==> config.mk <==
export PLATFORM = asap7
export DESIGN_NAME = pkt_assembler
export DESIGN_NICKNAME = d
export VERILOG_FILES = /design/src/rtl/accel_pkg.sv /design/src/rtl/pkt_assembler.sv
export SDC_FILE = /design/constraint.sdc
export NUM_CORES = 1
export LEC_CHECK = 0
export ABC_AREA = 0
export BUFFER_PORTS_ARGS = -buffer_cell BUFx2_ASAP7_75t_R
export CAP_MARGIN = 20
export CORE_ASPECT_RATIO = 1.75
export CORE_UTILIZATION = 30
export CORNER = TC
export DETAILED_ROUTE_END_ITERATION = 8
export HOLD_SLACK_MARGIN = 6.0
export SLEW_MARGIN = 10
export SYNTH_ARGS = -nofsm -noshare
export SYNTH_HDL_FRONTEND = slang
export SYNTH_SLANG_ARGS = --single-unit
==> constraint.sdc <==
# times in ps, capacitances in fF
create_clock -name clk -period 270 [get_ports clk]
set_input_delay 54 -clock clk [delete_from_list [all_inputs] [get_ports clk]]
set_output_delay 54 -clock clk [all_outputs]
set_load 0.5 [all_outputs]
==> src/rtl/accel_pkg.sv <==
// Shared definitions for the UART command path: command codes, packet size
// and the assembler state encoding. Also imported by the CSR/buffer dispatcher.
// No ports; types, constants and a command-decode helper only.
package accel_pkg;

  localparam logic [7:0] CMD_CSR_WR   = 8'h00;
  localparam logic [7:0] CMD_BUF_WR_A = 8'h20;
  localparam logic [7:0] CMD_BUF_WR_B = 8'h30;
  localparam logic [7:0] CMD_START    = 8'h50;
  localparam logic [7:0] CMD_STATUS   = 8'h70;

  // cmd, addr[7:0], addr[15:8], data[7:0] .. data[31:24]
  localparam int PKT_BYTES = 7;

  typedef enum logic {
    ST_IDLE    = 1'b0,
    ST_COLLECT = 1'b1
  } asm_state_e;

  function automatic logic cmd_is_valid(input logic [7:0] cmd);
    logic ok;
    ok = 1'b0;
    case (cmd)
      CMD_CSR_WR, CMD_BUF_WR_A, CMD_BUF_WR_B, CMD_START, CMD_STATUS: ok = 1'b1;
      default: ok = 1'b0;
    endcase
    return ok;
  endfunction

endpackage

==> src/rtl/pkt_assembler.sv <==
// Purpose: assembles 7 UART bytes (cmd, addr LE, data LE) into one command packet.
// Latency: pkt_valid rises 1 cycle after the rx_valid of the 7th byte.
// Backpressure: one held output slot plus the assembly registers as slack; a packet
//   completing while the slot is held and not accepted is dropped (overrun pulse).
// Ports: clk/rst (sync, active-high); rx_valid/rx_data byte strobe (no backpressure);
//   pkt_valid/pkt_ready handshake with pkt_cmd/pkt_addr/pkt_data; busy while
//   collecting; frame_err/cmd_err/overrun one-cycle error pulses; err_cnt saturating.
module pkt_assembler
  import accel_pkg::*;
#(
  parameter int TIMEOUT_CYC = 8680,
  parameter int CNT_W       = 8
) (
  input  logic             clk,
  input  logic             rst,
  input  logic             rx_valid,
  input  logic [7:0]       rx_data,
  output logic             pkt_valid,
  input  logic             pkt_ready,
  output logic [7:0]       pkt_cmd,
  output logic [15:0]      pkt_addr,
  output logic [31:0]      pkt_data,
  output logic             busy,
  output logic             frame_err,
  output logic             cmd_err,
  output logic             overrun,
  output logic [CNT_W-1:0] err_cnt
);

  localparam int              GAP_W    = $clog2(TIMEOUT_CYC + 1);
  localparam logic [GAP_W-1:0] GAP_LAST = GAP_W'(TIMEOUT_CYC - 1);
  localparam logic [2:0]      LAST_POS = 3'(PKT_BYTES - 1);

  asm_state_e       r_state;
  logic [2:0]       r_byte_cnt;
  logic [GAP_W-1:0] r_gap;
  logic [7:0]       r_cmd;
  logic [15:0]      r_addr;
  // Only the low three data bytes are buffered; the top byte arrives with completion.
  logic [23:0]      r_data;

  logic             r_pkt_valid;
  logic [7:0]       r_pkt_cmd;
  logic [15:0]      r_pkt_addr;
  logic [31:0]      r_pkt_data;
  logic             r_frame_err;
  logic             r_cmd_err;
  logic             r_overrun;
  logic [CNT_W-1:0] r_err_cnt;

  logic w_done;
  logic w_cmd_ok;
  logic w_slot_free;
  logic w_load;
  logic w_cmd_err;
  logic w_overrun;
  logic w_timeout;
  logic w_any_err;

  assign w_done      = (r_state == ST_COLLECT) && rx_valid && (r_byte_cnt == LAST_POS);
  assign w_cmd_ok    = cmd_is_valid(r_cmd);
  // Slot counts as free when it is being emptied by a transfer this same cycle.
  assign w_slot_free = !r_pkt_valid || pkt_ready;
  assign w_load      = w_done && w_cmd_ok && w_slot_free;
  assign w_cmd_err   = w_done && !w_cmd_ok;
  assign w_overrun   = w_done && w_cmd_ok && !w_slot_free;
  // A byte arriving in the timeout cycle wins over the timeout.
  assign w_timeout   = (r_state == ST_COLLECT) && !rx_valid && (r_gap == GAP_LAST);
  assign w_any_err   = w_timeout || w_cmd_err || w_overrun;

  always_ff @(posedge clk) begin
    if (rst) begin
      r_state     <= ST_IDLE;
      r_byte_cnt  <= '0;
      r_gap       <= '0;
      r_cmd       <= '0;
      r_addr      <= '0;
      r_data      <= '0;
      r_pkt_valid <= 1'b0;
      r_pkt_cmd   <= '0;
      r_pkt_addr  <= '0;
      r_pkt_data  <= '0;
      r_frame_err <= 1'b0;
      r_cmd_err   <= 1'b0;
      r_overrun   <= 1'b0;
      r_err_cnt   <= '0;
    end else begin
      r_frame_err <= w_timeout;
      r_cmd_err   <= w_cmd_err;
      r_overrun   <= w_overrun;
      if (w_any_err && (r_err_cnt != '1)) begin
        r_err_cnt <= r_err_cnt + 1'b1;
      end

      if (w_load) begin
        r_pkt_valid <= 1'b1;
        r_pkt_cmd   <= r_cmd;
        r_pkt_addr  <= r_addr;
        r_pkt_data  <= {rx_data, r_data};
      end else if (r_pkt_valid && pkt_ready) begin
        r_pkt_valid <= 1'b0;
      end

      case (r_state)
        ST_IDLE: begin
          if (rx_valid) begin
            r_cmd      <= rx_data;
            r_byte_cnt <= 3'd1;
            r_gap      <= '0;
            r_state    <= ST_COLLECT;
          end
        end
        ST_COLLECT: begin
          if (rx_valid) begin
            r_gap <= '0;
            case (r_byte_cnt)
              3'd1:    r_addr[7:0]   <= rx_data;
              3'd2:    r_addr[15:8]  <= rx_data;
              3'd3:    r_data[7:0]   <= rx_data;
              3'd4:    r_data[15:8]  <= rx_data;
              3'd5:    r_data[23:16] <= rx_data;
              default: ;
            endcase
            if (w_done) begin
              r_byte_cnt <= '0;
              r_state    <= ST_IDLE;
            end else begin
              r_byte_cnt <= r_byte_cnt + 3'd1;
            end
          end else if (w_timeout) begin
            r_gap      <= '0;
            r_byte_cnt <= '0;
            r_state    <= ST_IDLE;
          end else begin
            r_gap <= r_gap + 1'b1;
          end
        end
        default: r_state <= ST_IDLE;
      endcase
    end
  end

  assign pkt_valid = r_pkt_valid;
  assign pkt_cmd   = r_pkt_cmd;
  assign pkt_addr  = r_pkt_addr;
  assign pkt_data  = r_pkt_data;
  assign busy      = (r_state == ST_COLLECT);
  assign frame_err = r_frame_err;
  assign cmd_err   = r_cmd_err;
  assign overrun   = r_overrun;
  assign err_cnt   = r_err_cnt;

endmodule

# --- After elaboration in Yosys (flattened, before gate mapping) ---
# Cells that the tools add are included.
totals:
  mem_bits_ro: 0
  memories: 0
  mem_bits_rw: 0
  out_inout_bits: 69
  ff_bits: 134
  elab_cells: 79
  latchBits: 0
op_classes:
  addsub: 3
  muxes: 17
  multipliers: 0
  div: 0
  bitwise_logic: 1
  shift: 0
  order_cmp: 0
  eq_ne: 14
  n_reduce_logical: 27
op_table:
  columns: ["op", "count"]
  rows:
  - ["$mux W14", 3]
  - ["$pmux W14 S2", 1]
  - ["$eq A8 B6 Y1 const B", 2]
  - ["$eq A8 B7 Y1 const B", 2]
  - ["$reduce_and A3 Y1", 5]
  - ["$add A14 B1 Y14 const B", 1]
  - ["$eq A14 B14 Y1 const B", 1]
  - ["$mux W3", 4]
  - ["$logic_and A1 B1 Y1", 10]
  - ["$eq A3 B3 Y1 const B", 3]
  - ["$add A8 B1 Y8 const B", 1]
  - ["$logic_not A8 Y1", 1]
  - ["$ne A8 B8 Y1 const B", 1]
  - ["$mux W1", 7]
  - ["$eq A3 B2 Y1 const B", 2]
  - ["$pmux W3 S2", 1]
  - ["$reduce_or A5 Y1", 1]
  - ["$logic_not A1 Y1", 4]
  - ["$reduce_and A2 Y1", 2]
  - ["$add A3 B1 Y3 const B", 1]
  - ["$eq A3 B1 Y1 const B", 1]
  - ["$logic_or A1 B1 Y1", 3]
  - ["$ne A3 B2 Y1 const B", 1]
  - ["$ne A2 B2 Y1 const B", 1]
  - ["other kinds (3)", 3]

# --- Logic depth before layout (Yosys ltp) ---
# Gate-level depths: netlist (run 1).
depth:
  word_depth: 8
  mapped_depth: 8

# --- Worst setup path before layout (run 1) ---
# No wires, ideal clock.
synth_timing:
  path_kind: "register to register"
  start: "register r_byte_cnt[0]"
  end: "register r_pkt_cmd[6] (netlist: pkt_cmd[6])"
  t_arrival_ps: 271.0
  setup_time_ps: 20.1
  required_ps: 249.9
  slack_ps: -21.1
  stages_incl_launch_ff: 9
  path_buffers: 3
  path_cell_list: "DFFHQNx1 > BUFx6f > INVx2 > OR5x1 > OR4x1 > BUFx6f > BUFx4f > NAND2x1 > OA211x2"
synth_between:
  elab_chain_cells: 4
synth_rtl:
  columns: ["item", "line_no", "source"]
  rows:
  - ["start, declared", "pkt_assembler.sv:35", "logic [2:0] r_byte_cnt;"]
  - ["start signal, assigned", "pkt_assembler.sv:128", "r_byte_cnt <= r_byte_cnt + 3'd1;"]
  - ["$eq A3 B3 Y1", "pkt_assembler.sv:60", "assign w_done = (r_state == ST_COLLECT) && rx_valid && (r_byte_cnt == LAST_POS);"]
  - ["$logic_and A1 B1 Y1", "pkt_assembler.sv:60", null]
  - ["$logic_and A1 B1 Y1 (2 in series)", "pkt_assembler.sv:64", "assign w_load = w_done && w_cmd_ok && w_slot_free;"]
  - ["end signal, assigned", "pkt_assembler.sv:97", "r_pkt_cmd <= r_cmd;"]
  - ["end, declared", "pkt_assembler.sv:43", "logic [7:0] r_pkt_cmd;"]
# Every way passes these cells.
# A chain may end at the register's enable or synchronous reset.

# --- Final worst setup path (run 1) ---
layout_timing:
  start: "register r_byte_cnt[0]"
  end: "register r_pkt_addr[5] (netlist: pkt_addr[5])"
layout_between:
  elab_chain_cells: 4
layout_rtl:
  columns: ["item", "line_no", "source"]
  rows:
  - ["$eq A3 B3 Y1", "pkt_assembler.sv:60", null]
  - ["$logic_and A1 B1 Y1", "pkt_assembler.sv:60", null]
  - ["$logic_and A1 B1 Y1 (2 in series)", "pkt_assembler.sv:64", null]
  - ["end signal, assigned", "pkt_assembler.sv:98", "r_pkt_addr <= r_addr;"]
  - ["end, declared", "pkt_assembler.sv:44", "logic [15:0] r_pkt_addr;"]
# Every way passes these cells.

==> results of run 1 <==
[worst min path at each step]
stage	from	to	cells past startpoint
after floorplan	pkt_cmd[0]$_SDFFE_PP0P_	pkt_cmd[0]$_SDFFE_PP0P_	2
after global placement	pkt_cmd[7]$_SDFFE_PP0P_	pkt_cmd[7]$_SDFFE_PP0P_	2
after global routing	pkt_ready	overrun$_SDFF_PP0_	3
after CTS	pkt_ready	overrun$_SDFF_PP0_	3
final	pkt_ready	overrun$_SDFF_PP0_	3
after detailed placement	pkt_cmd[2]$_SDFFE_PP0P_	pkt_cmd[2]$_SDFFE_PP0P_	2
[Yosys cell counts]
cell type	number	area, um^2
AND2x2	9	0.787
AND3x1	21	1.84
AND4x1	4	0.408
AND5x1	5	0.583
AO211x2	1	0.233
AO21x1	14	1.22
AO221x1	3	0.437
AO31x2	2	0.467
AO32x1	4	0.467
AOI211x1	4	0.700
AOI21x1	3	0.350
AOI221x1	5	1.02
BUFx12f	4	1.05
BUFx2	33	2.41
BUFx3	2	0.175
BUFx4f	4	0.467
BUFx6f	2	0.292
DFFHQNx1	134	39.1
INVx1	128	5.60
INVx2	1	0.0583
NAND2x1	105	9.19
NAND2x2	1	0.146
NAND3x1	3	0.481
NOR2x1	18	1.57
NOR3x1	1	0.160
OA211x2	103	12.0
OA21x2	9	0.919
OA31x2	2	0.437
OAI21x1	2	0.233
OR2x2	4	0.350
OR3x1	18	1.57
OR4x1	10	1.02
OR5x1	5	0.583
XNOR2x2	1	0.160
[metrics by stage]
stage	utilization (%)	area, um^2	hold slack, ps
global placement	34.7	98.4	59.5
finish	39.0	110	14.2
CTS	38.0	108	13.1
global route	39.0	110	14.4
floorplan	-	86.9	58.4
detailed placement	34.7	98.4	59.6
[registers in the layout, indices dropped and copies added (netlist names)]
name and cells:
frame_err 1, busy 1, pkt_valid 1, r_gap 14
overrun 1, err_cnt 8, cmd_err 1, pkt_cmd 8
r_addr 16, pkt_addr 16, r_byte_cnt 3, r_cmd 8
pkt_data 32, r_data 24
[worst min-delay path: stages]
cell,delay [ps]
BUFx2,15
NOR2x1,15
AND3x1,21
[metal layers]
metal / track usage (%) / routed length (um) / up-vias
M1: - / - / 2481
M4: 1.78 / 85 / 79
M2: 11.7 / 678 / 3328
M5: 2.75 / 81 / 0
M7: 0 / 0 / -
M3: 13.3 / 1020 / 217
M6: 0 / 0 / 0
[area by class of cell]
type,instances,area [um^2],area share [%]
Tap cell,164,4.78,4.33
Clock buffer,26,7.68,6.96
Multi-Input combinational cell,357,38.5,34.8
Inverter,129,5.73,5.19
Clock inverter,6,0.496,0.449
Timing Repair Buffer,156,14.2,12.9
Sequential cell,134,39.1,35.4
[power groups by stage]
| stage | logic [W] | clock network [W] | registers (W) |
|---|---|---|---|
| after global routing | 0.0000751 | 0.000925 | 0.000608 |
| after global placement | 0.0000655 | 0 | 0.000623 |
| after CTS | 0.0000669 | 0.000907 | 0.000608 |
| final | 0.0000712 | 0.000896 | 0.000608 |
| after detailed placement | 0.0000655 | 0 | 0.000623 |
| after floorplan | 0.0000449 | 0 | 0.000624 |
[timing repair]
item	4_1_cts	5_1_grt
pin swaps	1	42
gates cloned	0	9
setup buffers	5	8
setup endpoints to repair	55	101
resized for setup	12	32
endpoints found under the hold margin	0	0
hold buffers	0	0
[cells by family (layout without fill, tap and decap cells)]
kind of cell,Yosys count,after routing
AOI/OAI and AO/OA,152,152
buffers and inverters,174,317
DFF,134,134
and+or+nand+nor,204,204
xor gates and xnor gates,1,1
==> run metrics, run 1 <==
Slew HR=a little over 70%; Clock Tree Buf Depth=2; vias in the first global route=roughly 5,600; Flop pwr share=38.6%; total global routing overflow=0; YS warnings=1; Hold Path Class=in -> reg; DRC violations left=0; post-place setup slack=-27.8 ps; most common cell after layout, fill and taps aside=DFFHQNx1; fill count=roughly 1,400; drt pass-1 iters=4; fmax=approximately 3500 MHz; commonest non-fill, non-tap cells in the layout=134 x DFFHQNx1, 126 x INVx1, 103 x OA211x2; Combinational Power Share=under 10%; fin crit share=105%; status=finished, violations left; Die W=14.8 um; 1st-iter DRT viols=166; Final TNS setup=-548 ps; syn_area_per_cell=0.130 um^2; post-synthesis xor/xnor area fraction=less than 1%; final hold viol count=0; CP top delay family=simple AND/OR/NAND/NOR gates; Ports=81; Post-Layout Cell Count=972; FF-to-FF Start=r_byte_cnt[0]$_SDFFE_PP0P_; Post-DP HPWL=between 1000 and 1500 um; Adder-Cell Fraction of Synth Area=0%; NetSw=0.000328 W; Core Area=283 um^2; cell row count=82; WP data arrival=352 ps; antenna cells=0; Placed Cells=slightly above 900; Startpoint Class=flop; failing checks=negative setup slack; final net count=just over 800; simple-gate share of the synthesized area=21.6%; CTS buffer count=17; clock root buffer=BUFx8; via count=6,105; # clock sinks=between 100 and 150; Syn Nets=slightly below 700; CP Capture Point=pkt_addr[5]$_SDFFE_PP0P_; Power Total=0.00158 W; worst path bufs/invs=3; CP Launch Point=r_byte_cnt[0]$_SDFFE_PP0P_; complex-gate fraction of the synthesized area=a little over a fifth; Max FO, Critical Path=11; crit end category=flop; CP max stage cell=DFFHQNx1; gp weighted congestion=0.526; Worst-Skew Late Latency=80 ps; Pleak=118 nW; register bit total from synthesis=approximately 130; pin count of the biggest net entering global routing=84; share of layout cells above drive strength 1=42.2%; CP Depth=6; first-pass GRT wire length=2790 um; Worst Max-Slew Pin Slew=roughly 93 ps; Max Cap Violations=0; PnR worst setup slack=-13.3 ps; post-synth cell types=34; CTS tree=built; Die H=24.5 um; clock network power share=56.9%; Final setup viols=70; All-Layer GR Usage=6.08%; Final Max Slew Viols=0; cell count of the worst reg-to-reg path=6; required time of the worst setup path=approximately 340 ps; final wirelength=1870 um; switching part of the total power=around 21%; Antenna Nets Post-Route=0; peak supply drop=~4.5 mV; post-synthesis sequential area ratio=45.2%; Die ar.=363 um^2; Clock transition at path regs=about 12 ps; main combinational cell family by area after synthesis=simple AND/OR/NAND/NOR gates; Area Overhead vs Synth=27.8%; Initial Util=30.5%; Max H-tree Level=4; RSZ-0062 raised after global routing=yes; clk_skew=7.36 ps; Cell Chain, Critical Path=INVx3 > OR5x1 > OR4x1 > BUFx6f > BUFx4 > OA211x2; Int Pwr=~0.0012 W; Worst R2R End=pkt_addr[5]$_SDFFE_PP0P_; vias per inst=6.28; Reg2Reg Setup Slack=-13 ps; Tmin final=283 ps; crit-path max cell delay=60 ps; WL/cell=1.92 um; buffers added on ports=80; post-synthesis cell count=665; Mapped Area=86.5 um^2; Pwr Density=14,300 nW/um^2; critical path type=reg -> reg
Note: power is estimated with default switching activity, not from simulation.
==> run 2, diff against run 1 <==
--- a/config.mk
+++ b/config.mk
@@ -9,7 +9,7 @@
 export BUFFER_PORTS_ARGS = -buffer_cell BUFx2_ASAP7_75t_R
 export CAP_MARGIN = 20
 export CORE_ASPECT_RATIO = 1.75
-export CORE_UTILIZATION = 30
+export CORE_UTILIZATION = 40
 export CORNER = TC
 export DETAILED_ROUTE_END_ITERATION = 8
 export HOLD_SLACK_MARGIN = 6.0
==> run 2 against run 1 <==
The flow still finishes with violations (negative setup slack). Routed wire length down 3.8%. Cell area rose by 0.57%. Sequential cell count unchanged. Clock-buffer cell count is 2 higher. Fmax down 0.84%. Clock skew decreased by 1.6 ps. Worst setup slack worse by 2.4 ps. Combinational power is 2% lower. Die area down 22%. Via count decreased by 1.0%. Critical path type unchanged. Critical endpoint is now pkt_data[27]$_SDFFE_PP0P_.
==> run metrics, run 2 (synthesis results as in run 1) <==
CP max stage cell=DFFHQNx1; Combinational Power Share=4.9%; Clock transition at path regs=14 ps; fmax=3500 MHz; pin count of the biggest net entering global routing=between 50 and 60; post-place setup slack=-30.0 ps; crit-path max cell delay=~60 ps; WL M4=81 um; Power Total=0.00142 W; multi-input logic area=40.1 um^2; register area=just under 40 um^2; Hold Path Class=in -> reg; # clock sinks=134; Post-DP HPWL=1260 um; required time of the worst setup path=339 ps; worst hold endpoint=overrun$_SDFF_PP0_; CP top delay family=simple AND/OR/NAND/NOR gates; gp weighted congestion=0.527; Post-Layout Cell Count=950; Pwr Density=12,800 nW/um^2; vias in the first global route=5,799; final net count=807; NetSw=0.000291 W; hold path depth=3; Pleak=123 nW; PnR worst setup slack=-15.7 ps; clock root buffer=BUFx4; fill count=1,088; Reg2Reg Setup Slack=-16 ps; Die W=about 13 um; FF-to-FF Start=r_byte_cnt[0]$_SDFFE_PP0P_; via count=6,043; M3 routed WL=1040 um; Startpoint Class=flop; Worst R2R End=pkt_data[27]$_SDFFE_PP0P_; fin crit share=106%; crit end category=flop; Max H-tree Level=4; commonest non-fill, non-tap cells in the layout=134 x DFFHQNx1, 125 x INVx1, 103 x OA211x2; WL/cell=around 1.9 um; Area Overhead vs Synth=28.5%; Final setup viols=62; Die ar.=281 um^2; DRC violations left=0; Worst-Skew Late Latency=84 ps; Initial Util=40.7%; CTS tree=built; Clock Tree Buf Depth=2; Placed Cells=898; Tmin final=286 ps; share of layout cells above drive strength 1=45.8%; Die H=21.5 um; Slew HR=64.0%; post-layout util=52.4%; clock network power share=a little over half; Cell Chain, Critical Path=INVx3 > OR5x1 > OR4x2 > BUFx6f > BUFx16f > NAND2x2 > OA211x2; M2 WL=621 um; drt pass-1 iters=3; Core Area=212 um^2; Ports=81; total global routing overflow=0; Flop pwr share=around 43%; final hold viol count=0; WP data arrival=355 ps; clk_skew=between 5 and 6 ps; CTS buffer count=17; Final Max Slew Viols=0; Largest register FFs=32; Int Pwr=0.00113 W; Worst Max-Slew Pin Slew=115 ps; most common cell after layout, fill and taps aside=DFFHQNx1; Post-CTS Hold Fix Bufs=0; cell count of the worst reg-to-reg path=7; Max Cap Violations=0; first-pass GRT wire length=2760 um; RSZ-0062 raised after global routing=yes; antenna cells=0; CP Launch Point=r_byte_cnt[0]$_SDFFE_PP0P_; switching part of the total power=20.5%; All-Layer GR Usage=7.52%; peak supply drop=between 10 and 15 mV; worst path bufs/invs=3; vias per inst=6.36; Antenna Nets Post-Route=0; buffers added on ports=80; Max FO, Critical Path=6; final wirelength=1800 um; critical path type=reg -> reg; Min-Delay Startpoint=pkt_ready; 1st-iter DRT viols=96; failing checks=negative setup slack; status=finished, violations left; Worst Hold Slack=11.4 ps; cell row count=71
-- run 2: repair_timing --
action | CTS | global route
pin swaps | 12 | 18
setup buffers | 5 | 6
gates resized for setup | 3 | 77
cloned | 0 | 10
setup endpoints to repair | 59 | 91
-- run 2: metrics by stage --
step	TNS, ps	area, um^2
after floorplan	-830	86.9
after global placement	-1412	98.2
after detailed placement	-1510	98.2
after CTS	-121	105
after global routing	-1008	111
final	-628	111
-- run 2: worst max path at each step --
stage,end,slack [ps],cells past startpoint
2_1_floorplan,pkt_cmd[6]$_SDFFE_PP0P_,-17,8
3_3_place_gp,pkt_data[4]$_SDFFE_PP0P_,-27,8
3_5_place_dp,pkt_cmd[6]$_SDFFE_PP0P_,-30,8
4_1_cts,r_gap[2]$_SDFFE_PP0P_,-13,7
5_1_grt,pkt_data[27]$_SDFFE_PP0P_,-22,7
6_report,pkt_data[27]$_SDFFE_PP0P_,-16,7
-- run 2: cell type report --
type / count / share of cell area, %
Multi-Input combinational cell: 357 / 36.0
Sequential cell: 134 / 35.2
Timing Repair Buffer: 156 / 13.9
Clock buffer: 28 / 5.70
Inverter: 129 / 5.18
Tap cell: 142 / 3.73
Clock inverter: 4 / 0.315
-- run 2: worst min-delay path, stage by stage --
cell and delay, ps:
BUFx2 15, NOR2x1 17, AND3x1 22
-- run 2: metal layers --
layer	global-route usage (%)	part of all wire (%)	up-vias
M3	17.3	58	222
M6	0	0	0
M4	2.13	4.5	69
M7	0	0	-
M1	-	-	2481
M2	14.3	35	3271
M5	2.52	3.0	0
-- run 2: power groups by stage --
| stage | Combinational [W] | Sequential (W) | Clock (W) |
|---|---|---|---|
| final | 0.0000701 | 0.000605 | 0.000746 |
| after global routing | 0.0000730 | 0.000604 | 0.000771 |
| after CTS | 0.0000669 | 0.000605 | 0.000752 |
| after detailed placement | 0.0000647 | 0.000623 | 0 |
| after global placement | 0.0000641 | 0.000623 | 0 |
| after floorplan | 0.0000449 | 0.000624 | 0 |
==> run 3, diff against run 2 <==
==> constraint.sdc (replaced) <==
# times in ps, capacitances in fF
create_clock -name clk -period 240 [get_ports clk]
set_input_delay 48 -clock clk [delete_from_list [all_inputs] [get_ports clk]]
set_output_delay 48 -clock clk [all_outputs]
set_load 0.5 [all_outputs]
==> run 3 against run 2 <==
The run still ends with negative setup slack unresolved. Total power down 0.98%. Combinational power up 40%. Highest routed layer unchanged. Clock-buffer cell count down 4. Critical path type unchanged. Sequential cell count unchanged.
==> run metrics, run 3 (synthesis results as in run 1) <==
status=finished, violations left; failing checks=negative setup slack; critical path type=reg -> reg; WL/cell=1.87 um; Final Max Slew Viols=0; Max Cap Violations=0; Cell Chain, Critical Path=INVx3 > OR5x1 > OR4x2 > BUFx3 > BUFx12f > NAND2x1 > OA211x2; Pwr Density=12,500 nW/um^2; CP max stage cell=DFFHQNx1; Core Area=212 um^2; share of layout cells above drive strength 1=49.0%; gp weighted congestion=0.540; Largest register FFs=32; fin crit share=119%; M3 routed WL=about 1100 um; WP data arrival=353 ps; All-Layer GR Usage=7.92%; drt pass-1 iters=4; 1st-iter DRT viols=162; final wirelength=1850 um; # clock sinks=134; CP top delay family=simple AND/OR/NAND/NOR gates; worst path bufs/invs=3; Ports=81; first-pass GRT wire length=between 2000 and 3000 um; PnR worst setup slack=-44.5 ps; cell row count=71; Hold Path Class=in -> reg; M2 WL=~640 um; final net count=848; Worst-Skew Late Latency=83 ps; via count=6,264; antenna cells=0; crit-path max cell delay=between 60 and 70 ps; Area Overhead vs Synth=30.7%; Max FO, Critical Path=23; Worst Max-Slew Pin Slew=70.4 ps; final hold viol count=0; vias per inst=6.33; most common cell after layout, fill and taps aside=DFFHQNx1; fmax=around 3500 MHz; Tmin final=285 ps; vias in the first global route=a little over 6,000; Final TNS setup=-4148 ps; Final setup viols=122; commonest non-fill, non-tap cells in the layout=134 x DFFHQNx1, 120 x INVx1, 103 x OA211x2; Startpoint Class=flop; post-place setup slack=-52.3 ps; Clock Tree Buf Depth=2; Die H=21.5 um; Die W=13.1 um; Antenna Nets Post-Route=0; Initial Util=40.7%; Slew HR=78.0%; CTS tree=built; total global routing overflow=0; WL M4=99 um; Die ar.=281 um^2; RSZ-0062 raised after global routing=yes; peak supply drop=9.32 mV; Worst Hold Slack=between 10 and 15 ps; buffers added on ports=80; clock root buffer=BUFx4; crit end category=flop; DRC violations left=0; clk_skew=5.04 ps; Clock transition at path regs=15 ps; pin count of the biggest net entering global routing=54; Post-DP HPWL=between 1000 and 1500 um; fill count=roughly 1,100; Power Total=0.00141 W; required time of the worst setup path=308 ps; Max H-tree Level=4; Pleak=125 nW; CTS buffer count=17
[run 3: cell type report]
class	count	area, um^2	area share, %
inverter	129	5.83	5.16
tap	142	4.14	3.66
multi-input combinational	357	40.5	35.9
clock buffer	24	4.27	3.78
sequential	134	39.1	34.6
clock inverter	6	0.496	0.439
timing repair buffer	197	18.6	16.5
[run 3: worst register-to-register path, delay by kind of cell, from the launching register on]
| family | cells | stage delay (ps) |
|---|---|---|
| and+or+nand+nor | 3 | 120 |
| buffers and inverters | 3 | 62 |
| AOI/OAI and AO/OA | 1 | 28 |
| DFF | 1 | 61 |
[run 3: stage by stage]
step                instances  cell area (um^2)  util (%)
floorplan                 665              88.1         -
detailed placement        921               101      47.4
CTS                       971               108      50.7
global route              989               113      53.3
finish                    989               113      53.3
global placement          921               101      47.4
[run 3: what timing repair did]
item / 4_1_cts / 5_1_grt
pin swaps: 10 / 63
hold endpoints to repair: 12 / 1
setup buffers: 14 / 9
resized for setup: 16 / 74
gates cloned: 1 / 9
endpoints found under the setup margin: 115 / 132
hold buffers: 5 / 1
[run 3: worst paths after layout]
path                                                  from                        end  slack, ps  cells after the start
worst max-delay path            r_byte_cnt[0]$_SDFFE_PP0P_   pkt_addr[4]$_SDFFE_PP0P_        -45                      7
worst min-delay path                            rx_data[6]  pkt_data[30]$_SDFFE_PP0P_         11                      2
worst max register to register  r_byte_cnt[0]$_SDFFE_PP0P_   pkt_addr[4]$_SDFFE_PP0P_        -45                      7
worst min register to register     pkt_cmd[7]$_SDFFE_PP0P_    pkt_cmd[7]$_SDFFE_PP0P_         60                      2
[run 3: where the power goes]
part           switching [W]  internal (W)
logic              0.0000501     0.0000478
clock network       0.000261      0.000367
registers         0.00000621      0.000675
[run 3: per-layer routing]
layer | track usage [%] | part of all wire [%] | vias to the layer above
M4 | 2.03 | 5.4 | 77
M2 | 15.3 | 35 | 3366
M6 | 0 | 0 | 0
M1 | - | - | 2559
M5 | 2.49 | 2.9 | 0
M7 | 0 | 0 | -
M3 | 18.3 | 57 | 262
